This design was run with a modified .lib file in place of the original IHP SG13G2 PDK's. Gate delays, capacitances and power were changed (see the excerpt below), so these are not the results of the original IHP SG13G2. The PDK's .lef, .gds and wire RC files are unchanged.

===== config.mk =====
export PLATFORM = ihp-sg13g2
export DESIGN_NAME = snitch_sb_retire
export DESIGN_NICKNAME = d
export VERILOG_FILES = /design/src/rtl/snitch_sb_retire.sv
export SDC_FILE = /design/constraint.sdc
export NUM_CORES = 1
export LEC_CHECK = 0
export ABC_AREA = 1
export ABC_CLOCK_PERIOD_IN_PS = 940
export BUFFER_PORTS_ARGS = -buffer_cell sg13g2_buf_4
export CAP_MARGIN = 20
export CELL_PAD_IN_SITES_DETAIL_PLACEMENT = 0
export CELL_PAD_IN_SITES_GLOBAL_PLACEMENT = 2
export CORE_ASPECT_RATIO = 0.8
export CORE_MARGIN = 20
export CORE_UTILIZATION = 25
export DETAILED_ROUTE_END_ITERATION = 16
export LIB_FILES = /design/modified/sg13g2_stdcell_typ_1p20V_25C.lib
export MAX_ROUTING_LAYER = Metal4
export PLACE_DENSITY_LB_ADDON = 0.1
export SYNTH_ARGS = -nofsm -noshare
export SYNTH_HDL_FRONTEND = slang
export SYNTH_SLANG_ARGS = --single-unit

===== constraint.sdc =====
create_clock -name clk_i -period 0.94 [get_ports clk_i]
set_input_delay 0.094 -clock clk_i [delete_from_list [all_inputs] [get_ports clk_i]]
set_output_delay 0.094 -clock clk_i [all_outputs]
set_load 0.05 [all_outputs]

===== src/rtl/snitch_sb_retire.sv =====
// FPU completion/retire queue: buffers results in order, drains them to the FP regfile write
// port and frees the matching scoreboard entry on every accepted write.
// Optional same-cycle bypass when empty: define SNITCH_SB_RETIRE_BYPASS_EN.
module snitch_sb_retire #(
   parameter int unsigned AddrWidth  = 5,
   parameter int unsigned DataWidth  = 64,
   parameter int unsigned Depth      = 8,
   parameter int unsigned QueueDepth = 4,
   localparam int unsigned IdxWidth   = (Depth > 1) ? $clog2(Depth) : 1,
   localparam int unsigned UsageWidth = $clog2(QueueDepth + 1)
) (
   input  logic                  clk_i,
   input  logic                  rst_i,
   input  logic                  cpl_valid_i,
   output logic                  cpl_ready_o,
   input  logic [IdxWidth-1:0]   cpl_idx_i,
   input  logic [AddrWidth-1:0]  cpl_rd_i,
   input  logic [DataWidth-1:0]  cpl_data_i,
   output logic                  wb_valid_o,
   input  logic                  wb_ready_i,
   output logic [AddrWidth-1:0]  wb_rd_o,
   output logic [DataWidth-1:0]  wb_data_o,
   output logic                  pop_valid_o,
   output logic [IdxWidth-1:0]   pop_index_o,
   output logic [UsageWidth-1:0] usage_o
);

   localparam int unsigned PtrWidth = (QueueDepth > 1) ? $clog2(QueueDepth) : 1;
   localparam logic [PtrWidth-1:0]   LastPtr   = PtrWidth'(QueueDepth - 1);
   localparam logic [UsageWidth-1:0] FullCount = UsageWidth'(QueueDepth);

   typedef struct packed {
      logic [IdxWidth-1:0]  idx;
      logic [AddrWidth-1:0] rd;
      logic [DataWidth-1:0] data;
   } entry_t;

   entry_t                slot_q [QueueDepth];
   entry_t                cpl_entry;
   entry_t                head_entry;
   entry_t                out_entry;
   logic [PtrWidth-1:0]   wr_ptr_reg, wr_ptr_next;
   logic [PtrWidth-1:0]   rd_ptr_reg, rd_ptr_next;
   logic [UsageWidth-1:0] count_reg, count_next;
   logic                  empty;
   logic                  full;
   logic                  push;
   logic                  pop;
   logic                  retire;

   function automatic logic [PtrWidth-1:0] ptr_inc(input logic [PtrWidth-1:0] p);
      return (p == LastPtr) ? '0 : p + 1'b1;
   endfunction

   assign cpl_entry  = '{idx: cpl_idx_i, rd: cpl_rd_i, data: cpl_data_i};
   assign head_entry = slot_q[rd_ptr_reg];
   assign empty      = (count_reg == '0);
   assign full       = (count_reg == FullCount);

   // Storage slots: each one captures the completion when the write pointer selects it.
   for (genvar gi = 0; gi < QueueDepth; gi++) begin : g_slot
      entry_t slot_reg;
      always_ff @(posedge clk_i) begin
         if (push && (wr_ptr_reg == PtrWidth'(gi))) begin
            slot_reg <= cpl_entry;
         end
      end
      assign slot_q[gi] = slot_reg;
   end

`ifdef SNITCH_SB_RETIRE_BYPASS_EN
   logic bypass;
   // Empty queue with a ready regfile: the completion retires directly and is never stored.
   assign bypass      = empty & cpl_valid_i & wb_ready_i;
   assign cpl_ready_o = ~full;
   assign wb_valid_o  = ~empty | cpl_valid_i;
   assign out_entry   = empty ? cpl_entry : head_entry;
   assign push        = cpl_valid_i & cpl_ready_o & ~bypass;
   assign pop         = ~empty & wb_ready_i;
`else
   assign cpl_ready_o = ~full;
   assign wb_valid_o  = ~empty;
   assign out_entry   = head_entry;
   assign push        = cpl_valid_i & cpl_ready_o;
   assign pop         = ~empty & wb_ready_i;
`endif

   assign retire      = wb_valid_o & wb_ready_i;
   assign pop_valid_o = retire;
   assign pop_index_o = retire ? out_entry.idx : '0;
   assign wb_rd_o     = wb_valid_o ? out_entry.rd : '0;
   assign wb_data_o   = wb_valid_o ? out_entry.data : '0;
   assign usage_o     = count_reg;

   always_comb begin
      wr_ptr_next = wr_ptr_reg;
      rd_ptr_next = rd_ptr_reg;
      count_next  = count_reg;
      if (push) begin
         wr_ptr_next = ptr_inc(wr_ptr_reg);
      end
      if (pop) begin
         rd_ptr_next = ptr_inc(rd_ptr_reg);
      end
      case ({push, pop})
         2'b10:   count_next = count_reg + 1'b1;
         2'b01:   count_next = count_reg - 1'b1;
         default: count_next = count_reg;
      endcase
   end

   always_ff @(posedge clk_i) begin
      if (rst_i) begin
         wr_ptr_reg <= '0;
         rd_ptr_reg <= '0;
         count_reg  <= '0;
      end else begin
         wr_ptr_reg <= wr_ptr_next;
         rd_ptr_reg <= rd_ptr_next;
         count_reg  <= count_next;
      end
   end

`ifndef SYNTHESIS
   logic   stall_reg;
   entry_t stall_entry_reg;
   // A stalled completion must keep its payload until accepted.
   always_ff @(posedge clk_i) begin
      if (rst_i) begin
         stall_reg       <= 1'b0;
         stall_entry_reg <= '0;
      end else begin
         stall_reg       <= cpl_valid_i & ~cpl_ready_o;
         stall_entry_reg <= cpl_entry;
         if (stall_reg && cpl_valid_i && (cpl_entry != stall_entry_reg)) begin
            $display("%m warning: completion payload changed while stalled");
         end
         if (cpl_valid_i && (int'(cpl_idx_i) >= int'(Depth))) begin
            $display("%m warning: completion index %0d out of range", cpl_idx_i);
         end
      end
   end
`endif

endmodule

===== ihp-sg13g2_excerpts/config.mk =====
# From ihp-sg13g2/config.mk (excerpt)
# A value set with ?= is a default, which the design's own settings replace.
export DONT_USE_CELLS += \
sg13g2_lgcp_1 \
sg13g2_sighold \
sg13g2_slgcp_1 \
sg13g2_dfrbp_2
export CORE_MARGIN ?= 17.5
export PLACE_DENSITY ?= 0.65
export MIN_ROUTING_LAYER    ?= Metal2
export MAX_ROUTING_LAYER    ?= Metal5

===== ihp-sg13g2_excerpts/tech.lef =====
# From ihp-sg13g2/lef/sg13g2_tech.lef (excerpt)
LAYER Metal1
  TYPE ROUTING ;
  DIRECTION HORIZONTAL ;
  PITCH 0.42 ;
  WIDTH 0.16 ;
END Metal1
LAYER Metal2
  TYPE ROUTING ;
  DIRECTION VERTICAL ;
  PITCH 0.48 ;
  WIDTH 0.20 ;
END Metal2
LAYER Metal3
  TYPE ROUTING ;
  DIRECTION HORIZONTAL ;
  PITCH 0.42 ;
  WIDTH 0.20 ;
END Metal3
LAYER Metal4
  TYPE ROUTING ;
  DIRECTION VERTICAL ;
  PITCH 0.48 ;
  WIDTH 0.20 ;
END Metal4
LAYER Metal5
  TYPE ROUTING ;
  DIRECTION HORIZONTAL ;
  PITCH 0.42 ;
  WIDTH 0.20 ;
END Metal5
# From ihp-sg13g2/lef/sg13g2_stdcell.lef (excerpt)
SITE CoreSite
  CLASS CORE ;
  SIZE 0.48 BY 3.78 ;
END CoreSite

===== ihp-sg13g2_excerpts/setRC.tcl =====
# From ihp-sg13g2/setRC.tcl (excerpt)
# Resistance in kohm and capacitance in pF, per um of wire. Final timing uses extracted values instead.
set_layer_rc -layer Metal2 -resistance 2.53519E-03 -capacitance 1.69121E-04
set_layer_rc -layer Metal3 -resistance 1.54329E-03 -capacitance 1.82832E-04
set_layer_rc -layer Metal4 -resistance 6.31424E-04 -capacitance 1.66454E-04
set_layer_rc -layer Metal5 -resistance 6.84051E-04 -capacitance 8.57431E-05
set_wire_rc -signal -resistance 2.07259E-03 -capacitance 1.73072E-04
set_wire_rc -clock -resistance 2.48603E-03 -capacitance 1.44812E-04

===== ihp-sg13g2_excerpts/modified/cells.lib =====
/* Modified .lib (not the original IHP SG13G2 values) */
/* Excerpt of the modified library that the flow read. It holds, for a selection of cell families,
   the type with the most instances after synthesis of run 1. It also covers part of the worst setup
   path after layout of run 1. Delay tables are given for some arcs of that path, cut to the rows
   and columns near its slews and loads. Where several tables fit an arc's edges, the slowest sets
   its delay; tables that set no delay on this path are left out. The other tables are samples, cut
   to their first index points. Other cells, attributes and tables are omitted. */
/* /design/modified/sg13g2_stdcell_typ_1p20V_25C.lib (modified) */
library (sg13g2_stdcell_typ_1p20V_25C) {
  delay_model : table_lookup;
  capacitive_load_unit (1,pf);
  leakage_power_unit : "1pW";
  time_unit : "1ns";
  voltage_unit : "1V";
  nom_voltage : 1.2;
  power_lut_template (POWER_7x7ds1) {
    variable_1 : input_transition_time;
    variable_2 : total_output_net_capacitance;
  }
  lu_table_template (TIMING_DELAY_7x7ds1) {
    variable_1 : input_net_transition;
    variable_2 : total_output_net_capacitance;
  }
  power_lut_template (passive_POWER_7x1ds1) {
    variable_1 : input_transition_time;
  }
  cell (sg13g2_a21oi_1) {
    area : 9.072;
    cell_leakage_power : 232.388;
    pin (Y) {
      direction : "output";
      function : "!((A1*A2)+B1)";
    }
    pin (A1) {
      direction : "input";
      capacitance : 0.00328517;
    }
    pin (A2) {
      direction : "input";
      capacitance : 0.00332394;
    }
    pin (B1) {
      direction : "input";
      capacitance : 0.00313734;
    }
  }
  cell (sg13g2_a21oi_2) {
    area : 14.5152;
    pin (Y) {
      direction : "output";
      function : "!((A1*A2)+B1)";
      timing () {
        related_pin : "B1";
        timing_sense : negative_unate;
        timing_type : combinational;
        when : "(A1 * !A2)";
        cell_rise (TIMING_DELAY_7x7ds1) {
          index_1 ("0.0186, 0.0966, 0.174");
          index_2 ("0.001, 0.0468");
          values ( \
            "0.0381892, 0.168338", \
            "0.0627516, 0.201812", \
            "0.0771105, 0.234018" \
          );
        }
      }
    }
    pin (A1) {
      direction : "input";
      capacitance : 0.00633621;
    }
    pin (A2) {
      direction : "input";
      capacitance : 0.00662751;
    }
    pin (B1) {
      direction : "input";
      capacitance : 0.00614772;
    }
  }
  cell (sg13g2_buf_2) {
    area : 9.072;
    cell_leakage_power : 239.639;
    pin (X) {
      direction : "output";
      function : "A";
      timing () {
        related_pin : "A";
        timing_sense : positive_unate;
        timing_type : combinational;
        cell_rise (TIMING_DELAY_7x7ds1) {
          index_1 ("0.0186, 0.0966");
          index_2 ("0.001, 0.0468");
          values ( \
            "0.0465367, 0.104748", \
            "0.077612, 0.13672" \
          );
        }
      }
    }
    pin (A) {
      direction : "input";
      capacitance : 0.00272403;
    }
  }
  cell (sg13g2_buf_8) {
    area : 23.5872;
    pin (X) {
      direction : "output";
      function : "A";
      timing () {
        related_pin : "A";
        timing_sense : positive_unate;
        timing_type : combinational;
        cell_rise (TIMING_DELAY_7x7ds1) {
          index_1 ("0.0186, 0.0966");
          index_2 ("0.001, 0.1872, 0.312");
          values ( \
            "0.0463724, 0.10683, 0.14324", \
            "0.0777532, 0.139187, 0.175473" \
          );
        }
      }
    }
    pin (A) {
      direction : "input";
      capacitance : 0.00890841;
    }
  }
  cell (sg13g2_dfrbpq_1) {
    area : 48.9888;
    cell_leakage_power : 576.883;
    pin (Q) {
      direction : "output";
      function : "IQ";
    }
    pin (CLK) {
      direction : "input";
      capacitance : 0.00238192;
      internal_power () {
        rise_power (passive_POWER_7x1ds1) {
          index_1 ("0.0186, 0.0966, 0.174");
          values ( \
            "0.013919, 0.0134322, 0.0134655" \
          );
        }
      }
    }
    pin (D) {
      direction : "input";
      capacitance : 0.00122087;
    }
    pin (RESET_B) {
      direction : "input";
      capacitance : 0.00437453;
    }
    ff (IQ,IQN) {
      clear : "RESET_B'";
      clocked_on : "CLK";
      next_state : "D";
    }
  }
  cell (sg13g2_dfrbpq_2) {
    area : 50.8032;
    pin (Q) {
      direction : "output";
      function : "IQ";
      timing () {
        related_pin : "CLK";
        timing_sense : non_unate;
        timing_type : rising_edge;
        cell_rise (TIMING_DELAY_7x7ds1) {
          index_1 ("0.0186, 0.0966");
          index_2 ("0.001, 0.0468");
          values ( \
            "0.182552, 0.260777", \
            "0.223481, 0.301696" \
          );
        }
      }
    }
    pin (CLK) {
      direction : "input";
      capacitance : 0.00238999;
    }
    pin (D) {
      direction : "input";
      capacitance : 0.00122402;
    }
    pin (RESET_B) {
      direction : "input";
      capacitance : 0.00441242;
    }
    ff (IQ,IQN) {
      clear : "RESET_B'";
      clocked_on : "CLK";
      next_state : "D";
    }
  }
  cell (sg13g2_inv_1) {
    area : 5.4432;
    cell_leakage_power : 90.0946;
    pin (Y) {
      direction : "output";
      function : "!(A)";
      timing () {
        related_pin : "A";
        timing_sense : negative_unate;
        timing_type : combinational;
        cell_rise (TIMING_DELAY_7x7ds1) {
          index_1 ("0.0186, 0.0966");
          index_2 ("0.001, 0.0234");
          values ( \
            "0.0215929, 0.0891417", \
            "0.0418251, 0.133748" \
          );
        }
      }
    }
    pin (A) {
      direction : "input";
      capacitance : 0.00321154;
    }
  }
  cell (sg13g2_nand2_1) {
    area : 7.2576;
    cell_leakage_power : 191.74;
    pin (Y) {
      direction : "output";
      function : "!(A*B)";
    }
    pin (A) {
      direction : "input";
      capacitance : 0.00230874;
    }
    pin (B) {
      direction : "input";
      capacitance : 0.0023825;
    }
  }
  cell (sg13g2_nand2_2) {
    area : 10.8864;
    pin (Y) {
      direction : "output";
      function : "!(A*B)";
      timing () {
        related_pin : "A";
        timing_sense : negative_unate;
        timing_type : combinational;
        cell_rise (TIMING_DELAY_7x7ds1) {
          index_1 ("0.0186, 0.0966");
          index_2 ("0.001, 0.0468");
          values ( \
            "0.0198315, 0.0840923", \
            "0.0378027, 0.125471" \
          );
        }
        cell_fall (TIMING_DELAY_7x7ds1) {
          index_1 ("0.0186, 0.0966");
          index_2 ("0.001, 0.0468");
          values ( \
            "0.0269262, 0.124632", \
            "0.0472043, 0.164788" \
          );
        }
      }
    }
    pin (A) {
      direction : "input";
      capacitance : 0.0044733;
    }
    pin (B) {
      direction : "input";
      capacitance : 0.0045705;
    }
  }
  cell (sg13g2_nor2_1) {
    area : 7.2576;
    cell_leakage_power : 197.358;
    pin (Y) {
      direction : "output";
      function : "!(A+B)";
      internal_power () {
        related_pin : "B";
        rise_power (POWER_7x7ds1) {
          index_1 ("0.0186, 0.0966");
          index_2 ("0.001, 0.0234, 0.039");
          values ( \
            "0.00249055, 0.00295639, 0.00295918", \
            "0.00239755, 0.00267397, 0.00271358" \
          );
        }
      }
    }
    pin (A) {
      direction : "input";
      capacitance : 0.00337515;
    }
    pin (B) {
      direction : "input";
      capacitance : 0.00324016;
    }
  }
  cell (sg13g2_nor3_2) {
    area : 16.3296;
    pin (Y) {
      direction : "output";
      function : "!(A+B+C)";
      timing () {
        related_pin : "B";
        timing_sense : negative_unate;
        timing_type : combinational;
        cell_rise (TIMING_DELAY_7x7ds1) {
          index_1 ("0.0186, 0.0966");
          index_2 ("0.001, 0.0468");
          values ( \
            "0.0459352, 0.19127", \
            "0.063363, 0.211926" \
          );
        }
      }
    }
    pin (A) {
      direction : "input";
      capacitance : 0.00639326;
    }
    pin (B) {
      direction : "input";
      capacitance : 0.0063845;
    }
    pin (C) {
      direction : "input";
      capacitance : 0.00618475;
    }
  }
  cell (sg13g2_o21ai_1) {
    area : 9.072;
    cell_leakage_power : 293.805;
    pin (Y) {
      direction : "output";
      function : "!((A1+A2)*B1)";
      timing () {
        related_pin : "A1";
        timing_sense : negative_unate;
        timing_type : combinational;
        cell_rise (TIMING_DELAY_7x7ds1) {
          index_1 ("0.0186, 0.0966, 0.174");
          index_2 ("0.001, 0.0234, 0.039");
          values ( \
            "0.0487943, 0.163248, 0.241618", \
            "0.0696043, 0.186903, 0.265481", \
            "0.0831353, 0.207148, 0.286013" \
          );
        }
      }
      internal_power () {
        related_pin : "B1";
        rise_power (POWER_7x7ds1) {
          index_1 ("0.0186, 0.0966, 0.174");
          index_2 ("0.001, 0.0234, 0.039");
          values ( \
            "0.00188149, 0.00245205, 0.00244358", \
            "0.0017111, 0.00218983, 0.00223313", \
            "0.00187584, 0.00202912, 0.00218061" \
          );
        }
      }
    }
    pin (A1) {
      direction : "input";
      capacitance : 0.0034727;
    }
    pin (A2) {
      direction : "input";
      capacitance : 0.00344082;
    }
    pin (B1) {
      direction : "input";
      capacitance : 0.00330592;
    }
  }
  cell (sg13g2_tiehi) {
    area : 7.2576;
    cell_leakage_power : 116.713;
    pin (L_HI) {
      direction : "output";
      function : "1";
    }
  }
  cell (sg13g2_xnor2_1) {
    area : 14.5152;
    cell_leakage_power : 294.098;
    pin (Y) {
      direction : "output";
      function : "!(A^B)";
      timing () {
        related_pin : "A";
        timing_sense : non_unate;
        timing_type : combinational;
        cell_rise (TIMING_DELAY_7x7ds1) {
          index_1 ("0.0186, 0.0966, 0.174");
          index_2 ("0.001, 0.0234");
          values ( \
            "0.0538521, 0.184551", \
            "0.0811184, 0.216397", \
            "0.0980567, 0.243903" \
          );
        }
      }
    }
    pin (A) {
      direction : "input";
      capacitance : 0.00477852;
    }
    pin (B) {
      direction : "input";
      capacitance : 0.00432506;
    }
  }
}

# results with the modified .lib
# == Cells and area after synthesis of run 1, for the excerpt's cell types ==
# synth_cell_usage
cell_type,count,area_um2
dfrbpq_1,295,14451.7
o21ai_1,288,2612.7
nor2_1,232,1683.8
inv_1,224,1219.3
nand2_1,217,1574.9
a21oi_1,168,1524.1
a21oi_2,120,1741.8
buf_2,42,381.0
buf_8,37,872.7
nor3_2,5,81.6
nand2_2,2,21.8
xnor2_1,1,14.5
tiehi,1,7.3
other types (8),62,1397.1
all cells,1694,27584.3

# == Cell delays on the worst setup path of the routed design of run 1 ==
# Loads are pin plus wire capacitance. Wire resistance can move a delay away from a plain table lookup.
# layout_launch
path_type,register to register
launch_clock_arrival_ns,0.2265
# layout_path_arcs
cell_type,arc,edges,wire_delay_in_ns,input_transition_ns,fanout,load_pF,arc_delay_ns
dfrbpq_2,CLK to Q,rise to rise,0.0000,0.0210,2,0.0139,0.2058
buf_2,A to X,rise to rise,0.0000,0.0454,1,0.0087,0.0670
nor2_2,A to Y,rise to fall,0.0001,0.0249,2,0.0108,0.0270
nand2_2,A to Y,fall to rise,0.0002,0.0196,2,0.0085,0.0306
nand2_2,A to Y,rise to fall,0.0000,0.0297,2,0.0148,0.0601
buf_8,A to X,fall to fall,0.0002,0.0539,2,0.0298,0.0745
buf_8,A to X,fall to fall,0.0009,0.0226,2,0.0202,0.0594
buf_8,A to X,fall to fall,0.0004,0.0191,1,0.0086,0.0547
nor3_2,B to Y,fall to rise,0.0001,0.0157,1,0.0105,0.0755
buf_8,A to X,rise to rise,0.0001,0.0729,8,0.1252,0.1075
buf_8,A to X,rise to rise,0.0015,0.0624,1,0.0208,0.0704
buf_16,A to X,rise to rise,0.0004,0.0212,2,0.0517,0.0554
buf_16,A to X,rise to rise,0.0018,0.0218,8,0.0663,0.0582
nor2_2,B to Y,rise to fall,0.0006,0.0245,1,0.0072,0.0208
a21oi_2,B1 to Y,fall to rise,0.0001,0.0221,1,0.0033,0.0458
# layout_path_end
arrival_ns,1.2455
t_required_ns,1.0343
setup_slack_ns,-0.2112

# results with the modified .lib
==> reports/metrics.yaml, run 1 <==
r2r_setup_slack_ps: -210
clkSinkCount: 295
wire_per_inst_microns: 25.5
peakVddDrop_mv: 37.9
yosysWarnings: 1
cp.buffers_inverters: 8
powerDensity_nw_per_um2: 1300
synthCells: 1694
crit_family: "buffers and inverters"
syn_to_final_growth_pct: 65.3
final_net_count: 2570
io_buffers: 153
path_cells: "buf_2 -> nor2_2 -> nand2_2 -> nand2_2 -> buf_8 -> buf_8 -> buf_8 -> nor3_2 -> buf_8 -> buf_8 -> buf_16 -> buf_16 -> nor2_2 -> a21oi_2"
die_x_microns: 411
p_leak_nw: 8430
drt_iter0_drc: 395
fmaxAchievable_mhz: 869
setup_tns_ps: -54210
power.share.sequential_pct: 50.4
violations: "negative setup slack"
min_period_ps: 1150
max_cap_violations: 0
globalRouteTotalUtil_pct: 8.14
startpoint_type: "flip-flop"
clk_latency_ps: 230
post-dp-hpwl_mm: 47.7
clockBufferDepth: 3
critPathLaunch: "usage_o[0]$_SDFFE_PP0P_"
vias: 12400
yosysUniqueCellTypes: 21
min_from: "wb_ready_i"
syn_area_sq_um: 27600
grt_max_degree: 9
post-route-period-util_pct: 122
cp.required_ps: 1030
p_switching_mw: 14.3
floorplan.initialDensity_pct: 25.5
crit_fanout: 8
antenna_found_initial: 0
reg2reg_to: "g_slot[2].slot_reg[37]$_DFFE_PP_"
finClkSkew_ps: 5.08
io-pin-count: 154
synth-seq-area-share_pct: 52.4
rows: 77
globalRouteOverflowTotal: 0
rr_worst_depth: 14
fin_ws_ps: -211
cts_root_buf: "buf_16"
intPower_mw: 44.8
crit_top_cell: "buf_8"
cp.arrival_ps: 1250
placed_cell_area_sq_um: 33500
final_max_slew_viol_count: 0
avgSynthCellArea_sq_um: 16.3
grt_pass1_vias: 13800
viasPerCell: 4.97
placeableCoreArea_sq_um: 108000
largest_register_ffs: 288
dr.pass1.iters: 4
cpPeakStageDelay_ps: 210
cts_tree: "built"
crit_type: "reg -> reg"
status: "finished, violations left"
end_kind: "flip-flop"
pwr-share-clk_pct: 18.4
relSlewSlack_pct: 94.3
drive_gt1_share_pct: 43.5
hold_viol: 0
nWellTaps: 0
cp_slowest_cell: "dfrbpq_2"
n_antenna_cell: 0
ant_nets: 0
p_comb_share_pct: 31.2
rsz0062_at_grt: "true"
fanout_violations: 0
routed_wl_mm: 63.7
gp_congestion: 0.601
worst_hold_path.endpoint: "usage_o[2]$_SDFFE_PP0P_"
min_path_cells: 5
drc: 0
die_area_sq_um: 139000
finish.instance_area_sq_um: 45600
numCtsBuffers: 46
ys_seq_elements: 295
r2r-start: "usage_o[0]$_SDFFE_PP0P_"
grt_pass1_wl_mm: 94.9
fp.dieH_microns: 337
setup_viol: 366
htreeDepth: 3
p_sw_share_pct: 24.2
tightest_slew_ps: 143
hold_path_class: "in -> reg"
clk_pin_slew_ps: 20
## power groups by stage
stage	Sequential (mW)	Clock [mW]	Combinational (mW)
finish	29.8	10.9	18.4
global route	30.1	11.6	19.9
CTS	29.7	11.2	16.9
detailed placement	29.7	0	12.6
global placement	29.7	0	12.5
floorplan	29.4	0	8.01
## cells in the mapped netlist
| library cell | count | area, sq um |
|---|---|---|
| tiehi | 1 | 7.26 |
| a21oi_1 | 168 | 1520 |
| buf_2 | 42 | 381 |
| buf_16 | 22 | 998 |
| buf_1 | 13 | 94.3 |
| nor2b_1 | 5 | 45.4 |
| nand2_2 | 2 | 21.8 |
| nor3_1 | 9 | 81.6 |
| nor2_2 | 1 | 10.9 |
| inv_4 | 1 | 10.9 |
| inv_1 | 224 | 1220 |
| nor2_1 | 232 | 1680 |
| xnor2_1 | 1 | 14.5 |
| o21ai_1 | 288 | 2610 |
| dfrbpq_1 | 295 | 14500 |
| buf_8 | 37 | 873 |
| buf_4 | 10 | 145 |
| nor4_1 | 1 | 10.9 |
| a21oi_2 | 120 | 1740 |
| nand2_1 | 217 | 1570 |
| nor3_2 | 5 | 81.6 |
## worst reg2reg max path: stages, from the launching register on
cell and delay, ps:
dfrbpq_2 210, buf_2 70, nor2_2 30, nand2_2 30, nand2_2 60, buf_8 70, buf_8 60, buf_8 60
nor3_2 80, buf_8 110, buf_8 70, buf_16 60, buf_16 60, nor2_2 20, a21oi_2 50
## area by class of cell
type	instances	area (sq um)
Fill cell	6481	62400
Sequential cell	295	14500
Timing Repair Buffer	582	14200
Multi-Input combinational cell	1049	11300
Clock buffer	50	2230
Tie cell	295	2140
Inverter	225	1260
## cells in the final DEF, fill, tap and decap left out, drive strengths merged
cell	n
dlygate4sd3	73
nand2	219
xnor2	1
a21oi	288
o21ai	288
nor4	1
nor3	14
tiehi	295
buf	559
nor2	233
dfrbpq	295
nor2b	5
inv	225
## how the worst max path moves through the flow
stage / cells past startpoint / slack [ps] / end
5_1_grt: 9 / -330 / wb_data_o[1]
2_1_floorplan: 9 / -140 / g_slot[1].slot_reg[10]$_DFFE_PP_
3_3_place_gp: 8 / -110 / g_slot[1].slot_reg[33]$_DFFE_PP_
3_5_place_dp: 10 / -310 / g_slot[3].slot_reg[7]$_DFFE_PP_
6_report: 14 / -210 / g_slot[2].slot_reg[37]$_DFFE_PP_
4_1_cts: 8 / -270 / wb_data_o[26]
## metrics by stage
stage	power (mW)	utilization, %	hold WS [ps]	instances	setup WS (ps)
2_1_floorplan	37.4	-	178	1988	-141
4_1_cts	57.8	39.1	66.1	2453	-272
3_3_place_gp	42.2	31.0	240	2275	-115
5_1_grt	61.6	42.2	86.7	2496	-331
6_report	59.1	42.2	135	2496	-211
3_5_place_dp	42.3	31.0	243	2277	-310
## metal layers
layer / vias up / wire length [microns] / GRT usage, %
Metal4: 0 / 140 / 0
Metal1: 7015 / - / -
Metal2: 5352 / 34800 / 13.6
Metal3: 33 / 28800 / 10.2
Metal5: - / 0 / -
## timing repair
item                                   in CTS  in global routing
pin swaps                                 136                121
hold buffers                               73                  0
endpoints found under the hold margin     149                  0
setup buffers                              53                 55
resized for setup                         553                373
setup endpoints to repair                 352                369
## kinds of logic after synthesis
family | share of synthesized area, %
flip-flops | 52.4
XOR/XNOR | 0.0526
AO/OA/AOI/OAI | 21.3
other | 0.0263
buffers and inverters | 13.5
AND/OR/NAND/NOR | 12.7
Power figures use the tool's default switching activity.
==> run 2, diff against run 1 <==
ABC_AREA = 0   (was 1)
# results with the modified .lib
==> run 2 against run 1 <==
The run still ends with negative setup slack unresolved. Flip-flop and latch count unchanged. Sequential share of layout area increased by 8.1 points. Via count decreased by 37%. Routed wire length decreased by 22%. Clock skew about the same. Count of clock-buffer cells in the layout unchanged. Setup slack got worse by 55 ps. Sequential power decreased by 2%. Non-clock buffer count decreased by 240. Area after synthesis decreased by 9.3%. Die area decreased by 8.3%. Critical endpoint is now wb_data_o[39]. Utilization decreased by 5.5 points.
==> reports/metrics.yaml, run 2 <==
status: "finished, violations left"
violations: "negative setup slack"
post-dp-hpwl_mm: 36.7  # -23%
synthCells: 836  # -51%
p_sw_share_pct: 15.6  # -8.6 points
intPower_mw: 39.2  # -12%
syn_area_sq_um: 25000  # -9.3%
vias: 7801  # -37%
rsz0062_at_grt: "true"
largest_register_ffs: 288  # unchanged
final_cell_mix: "tiehi, dfrbpq_1, mux2_1"
die_x_microns: 394  # -4.3%
min_from: "cpl_data_i[6]"
floorplan.initialDensity_pct: 25.3  # -0.21 points
viasPerCell: 5.35  # +7.6%
placed_cell_area_sq_um: 30100  # -10%
hold_path_class: "in -> reg"
startpoint_type: "flip-flop"
max_cap_violations: 0  # unchanged
nWellTaps: 0  # unchanged
yosys.area_share.simple_pct: 3.81  # -8.9 points
multi_input_comb_area_sq_um: 9240  # -18%
setup_tns_ps: -47540  # +6670 ps
die_area_sq_um: 127000  # -8.3%
dr.pass1.iters: 4  # unchanged
hold_ws_ps: 78.8  # -55.8 ps
cp.arrival_ps: 1110  # -140 ps
pwr-share-clk_pct: 23.2  # +4.8 points
drt_iter0_drc: 244  # -38%
fp.dieH_microns: 323  # -4.2%
r2r-start: "usage_o[0]$_SDFFE_PP0P_"
drc: 0  # unchanged
rows: 74  # -3.9%
yosysUniqueCellTypes: 27  # +29%
peakVddDrop_mv: 17.0  # -55%
totalPowerFinal_mw: 46.5  # -21%
io-pin-count: 154  # unchanged
nFillCells: 5954  # -8.1%
globalRouteOverflowTotal: 0  # unchanged
final_util_pct: 36.7  # -5.5 points
fanout_violations: 0  # unchanged
synth_top_cell_area_share_pct: 57.7  # +5.3 points
end_kind: "output pin"
rr_worst_depth: 8  # -6
cp_slowest_cell: "mux4_1"
ys_seq_elements: 295  # unchanged
synth-xor-area-share_pct: 0.232  # +0.18 points
muxShareOfSynthArea_pct: 31.9  # +32 points
synth_compound_area_share_pct: 0.290  # -21 points
yosysWarnings: 1  # unchanged
finish.instance_area_sq_um: 36300  # -20%
ant_nets: 0  # unchanged
worst_hold_path.endpoint: "g_slot[2].slot_reg[6]$_DFFE_PP_"
crit_type: "reg -> out"
p_leak_nw: 8300  # -1.5%
hold_viol: 0  # unchanged
routed_wl_mm: 49.9  # -22%
placeableCoreArea_sq_um: 98800  # -8.5%
synth-seq-area-share_pct: 57.7  # +5.3 points
finish.cell_count_without_fillers: 1459  # -42%
antenna_found_initial: 0  # unchanged
yosysMostFrequentCell: "dfrbpq_1"
finClkSkew_ps: 5.42  # +0.345 ps
grt_pass1_wl_mm: 73.7  # -22%
p_switching_mw: 7.26  # -49%
cpPeakStageDelay_ps: 290  # +80 ps
clockBufferDepth: 3  # unchanged
fmaxAchievable_mhz: 829  # -4.5%
gp_congestion: 0.588  # -2.2%
synth_top_area_cell: "dfrbpq_1"
path_cells: "buf_8 -> buf_16 -> mux4_1 -> and2_2 -> buf_8"
r2r_setup_slack_ps: -150  # +60 ps
syn_to_final_growth_pct: 45.0
globalRouteTotalUtil_pct: 7.15  # -0.99 points
htreeDepth: 3  # unchanged
cts_root_buf: "buf_16"
post-route-period-util_pct: 128  # +5.8 points
cts_tree: "built"
tightest_slew_ps: 165  # +21.8 ps
final_net_count: 1533  # -40%
p_comb_share_pct: 13.9  # -17 points
synthTopCellsByCount: "dfrbpq_1, mux2_1, mux4_1"
synthFlopType: "dfrbpq_1"
cp.required_ps: 850  # -180 ps
setup_viol: 363  # -0.82%
place_inst: 1346  # -41%
wire_per_inst_microns: 34.2  # +34%
powerDensity_nw_per_um2: 1280  # -1.2%
seq_area_sq_um: 14500  # about the same
n_antenna_cell: 0  # unchanged
clk_pin_slew_ps: 20  # about the same
layout_commonest_cell: "tiehi"
crit_top_cell: "buf_8"
avgSynthCellArea_sq_um: 29.9  # +84%
io_buffers: 153  # unchanged
crit_fanout: 8  # unchanged
clkSinkCount: 295  # unchanged
min_path_cells: 2  # -3
numCtsBuffers: 46  # unchanged
fin_ws_ps: -266  # -54.8 ps
grt_max_degree: 9  # unchanged
drive_gt1_share_pct: 29.7  # -14 points
synth.area.top_cells: "dfrbpq_1, mux2_1, mux4_1"
synth_comb_area_leader: "multiplexers"
power.share.sequential_pct: 62.9  # +13 points
grt_pass1_vias: 9306  # -33%
post-place-ws_ps: -194  # +116 ps
final_max_slew_viol_count: 0  # unchanged
relSlewSlack_pct: 93.4  # -0.87 points
clk_latency_ps: 220  # about the same
min_period_ps: 1210  # +54.8 ps
reg2reg_to: "g_slot[0].slot_reg[22]$_DFFE_PP_"
-- run 2: layout make-up --
class                      instances  area share [%]
sequential                       295            39.8
multi-input combinational        475            25.4
timing repair buffer             342            22.6
clock buffer                      50            6.14
tie                              295            5.90
inverter                           2          0.0450
-- run 2: power groups by stage --
stage               combinational, mW  sequential, mW  clock, mW
floorplan                        4.20            28.9          0
global placement                 5.44            29.5          0
detailed placement               5.45            29.4          0
CTS                              6.38            29.3       11.1
global route                     7.00            29.6       11.6
finish                           6.48            29.2       10.8
-- run 2: routing by layer --
metal	vias to the layer above	wire [microns]	track usage (%)
Metal1	4326	-	-
Metal2	3471	27400	12.4
Metal3	4	22400	8.68
Metal4	0	10	0
Metal5	-	0	-
-- run 2: worst max-delay path, delay by kind of cell, from the launching register on --
| kind | cells | cell delay [ps] |
|---|---|---|
| mux | 1 | 290 |
| simple gates | 1 | 110 |
| buf+inv | 3 | 250 |
| flops | 1 | 230 |
-- run 2: repair_timing --
item | in CTS | in global routing
gates cloned | 0 | 0
hold endpoints to repair | 3 | 47
endpoints found under the setup margin | 355 | 369
hold buffers | 1 | 25
setup buffers | 36 | 9
pin swaps | 58 | 11
resized for setup | 217 | 60
-- run 2: logic make-up (layout without fill, tap and decap cells) --
group,Yosys count,after routing
multiplexers,361,361
flip-flops,295,295
AND/OR/NAND/NOR,103,103
buffers and inverters,65,394
AO/OA/AOI/OAI,7,7
XOR/XNOR,4,4
other,1,295
-- run 2: worst max-delay path by stage --
stage | endpoint | start
after floorplan | g_slot[0].slot_reg[0]$_DFFE_PP_ | usage_o[0]$_SDFFE_PP0P_
after global placement | wb_data_o[62] | usage_o[0]$_SDFFE_PP0P_
after detailed placement | wb_data_o[62] | usage_o[0]$_SDFFE_PP0P_
after CTS | wb_rd_o[0] | rd_ptr_reg[0]$_SDFFE_PP0P_
after global routing | wb_data_o[53] | rd_ptr_reg[0]$_SDFFE_PP0P_
final | wb_data_o[39] | rd_ptr_reg[0]$_SDFFE_PP0P_
==> run 3, diff against run 2 <==
RECOVER_POWER = 100   (was unset)
# results with the modified .lib
==> run 3 against run 2 <==
The flow still finishes with violations (negative setup slack). Routed wire length about the same. Sequential power is essentially flat. Global-route usage is the same. Setup slack hardly changed. Via count did not move. Critical path depth stayed put. Utilization hardly changed. Hold slack barely moved. Flip-flop and latch count unchanged. Count of clock-buffer cells in the layout did not move. Clock skew about the same. Fmax about the same. Largest cell class unchanged. Highest routed layer unchanged.
==> reports/metrics.yaml, run 3 (synthesis gave the netlist of run 2 again) <==
fp.dieH_microns: 323  # unchanged
floorplan.initialDensity_pct: 25.3  # unchanged
reg2reg_to: "g_slot[0].slot_reg[22]$_DFFE_PP_"
setup_viol: 363  # unchanged
max_cap_violations: 0  # unchanged
antenna_found_initial: 0  # unchanged
clk_pin_slew_ps: 20  # about the same
relSlewSlack_pct: 93.4  # about the same
vias: 7801  # unchanged
finClkSkew_ps: 5.39  # -0.0365 ps
post-dp-hpwl_mm: 36.7  # unchanged
viasPerCell: 5.35  # unchanged
cp.required_ps: 850  # about the same
grt_max_degree: 9  # unchanged
die_area_sq_um: 127000  # unchanged
hold_ws_ps: 79.0  # +0.166 ps
clkSinkCount: 295  # unchanged
startpoint_type: "flip-flop"
placed_cell_area_sq_um: 30100  # unchanged
drt_iter0_drc: 257  # +5.3%
tightest_slew_ps: 165  # +0.0148 ps
final_cell_mix: "tiehi, dfrbpq_1, mux2_1"
min_from: "cpl_data_i[6]"
crit_top_cell: "buf_8"
final_net_count: 1533  # unchanged
place_inst: 1346  # unchanged
largest_register_ffs: 288  # unchanged
cp.arrival_ps: 1110  # about the same
n_antenna_cell: 0  # unchanged
finish.cell_count_without_fillers: 1459  # unchanged
io-pin-count: 154  # unchanged
fanout_violations: 0  # unchanged
drc: 0  # unchanged
hold_viol: 0  # unchanged
rows: 74  # unchanged
routed_wl_mm: 49.9  # about the same
status: "finished, violations left"
path_cells: "buf_8 -> buf_16 -> mux4_1 -> and2_2 -> buf_8"
wire_per_inst_microns: 34.2  # about the same
crit_type: "reg -> out"
gp_congestion: 0.588  # unchanged
rr_worst_depth: 8  # unchanged
clockBufferDepth: 3  # unchanged
die_x_microns: 394  # unchanged
rsz0062_at_grt: "true"
clk_latency_ps: 220  # about the same
post-route-period-util_pct: 128  # about the same
cpPeakStageDelay_ps: 290  # about the same
r2r-start: "usage_o[0]$_SDFFE_PP0P_"
grt_pass1_wl_mm: 73.7  # unchanged
fmaxAchievable_mhz: 829  # about the same
nWellTaps: 0  # unchanged
htreeDepth: 3  # unchanged
fin_ws_ps: -266  # -0.452 ps
cts_root_buf: "buf_16"
hold_path_class: "in -> reg"
globalRouteOverflowTotal: 0  # unchanged
critPathLaunch: "rd_ptr_reg[0]$_SDFFE_PP0P_"
final_max_slew_viol_count: 0  # unchanged
numCtsBuffers: 46  # unchanged
globalRouteTotalUtil_pct: 7.15  # unchanged
dr.pass1.iters: 4  # unchanged
drive_gt1_share_pct: 29.5  # -0.27 points
powerDensity_nw_per_um2: 1280  # about the same
grt_pass1_vias: 9306  # unchanged
setup_tns_ps: -54510  # -6970 ps
placeableCoreArea_sq_um: 98800  # unchanged
crit_fanout: 8  # unchanged
peakVddDrop_mv: 17.0  # about the same
layout_commonest_cell: "tiehi"
cp-endpoint: "wb_data_o[39]"
violations: "negative setup slack"
end_kind: "output pin"
r2r_setup_slack_ps: -170  # -20 ps
min_period_ps: 1210  # +0.452 ps
io_buffers: 153  # unchanged
syn_to_final_growth_pct: 45.0  # about the same
p_leak_nw: 8300  # about the same
cts_tree: "built"
finish.instance_area_sq_um: 36300  # about the same
totalPowerFinal_mw: 46.5  # unchanged
ant_nets: 0  # unchanged
cp_slowest_cell: "mux4_1"
run 3: cell types whose count changed in the layout (fill, tap and decap cells not counted):
cell / delta
dfrbpq_1: +2
buf_2: -2
dfrbpq_2: -2
buf_1: +2
run 3: layout make-up:
cell class	count	area, sq um
Inverter	2	16.3
Clock buffer	50	2230
Tie cell	295	2140
Multi-Input combinational cell	475	9240
Sequential cell	295	14500
Timing Repair Buffer	342	8210
Fill cell	5956	62500
run 3: worst min path at each step:
| stage | end | slack (ps) | depth (start not counted) |
|---|---|---|---|
| after floorplan | g_slot[0].slot_reg[0]$_DFFE_PP_ | 240 | 1 |
| after global placement | rd_ptr_reg[1]$_SDFFE_PP0P_ | 260 | 2 |
| after detailed placement | rd_ptr_reg[1]$_SDFFE_PP0P_ | 260 | 2 |
| after CTS | g_slot[3].slot_reg[27]$_DFFE_PP_ | 20 | 2 |
| after global routing | g_slot[2].slot_reg[11]$_DFFE_PP_ | 0.7 | 2 |
| final | g_slot[2].slot_reg[6]$_DFFE_PP_ | 80 | 2 |
run 3: power by group:
group / switching [mW] / internal, mW
sequential: 1.21 / 28.0
clock: 3.85 / 6.92
combinational: 2.21 / 4.27
total: 7.26 / 39.2
run 3: repair_timing:
action                     4_1_cts  5_1_grt
setup buffers                   36        9
setup endpoints to repair      355      369
pin swaps                       58       11
hold endpoints to repair         3       47
hold buffers                     1       25
resized for setup              217       60
run 3: critical path, delay by kind of cell, from the launching register on:
kind / cells / cell delay (ps)
buf+inv: 3 / 250
flops: 1 / 230
mux: 1 / 290
simple gates: 1 / 110
run 3: metal layers:
| layer | up-vias | GRT usage (%) | wire length (microns) |
|---|---|---|---|
| Metal5 | - | - | 0 |
| Metal4 | 0 | 0 | 6 |
| Metal3 | 4 | 8.68 | 22400 |
| Metal2 | 3471 | 12.4 | 27400 |
| Metal1 | 4326 | - | - |
run 3: metrics by stage:
stage | utilization [%] | setup slack (ps)
global route | 36.7 | -391
CTS | 35.7 | -340
finish | 36.7 | -266
global placement | 30.4 | -190
detailed placement | 30.4 | -194
floorplan | - | -142
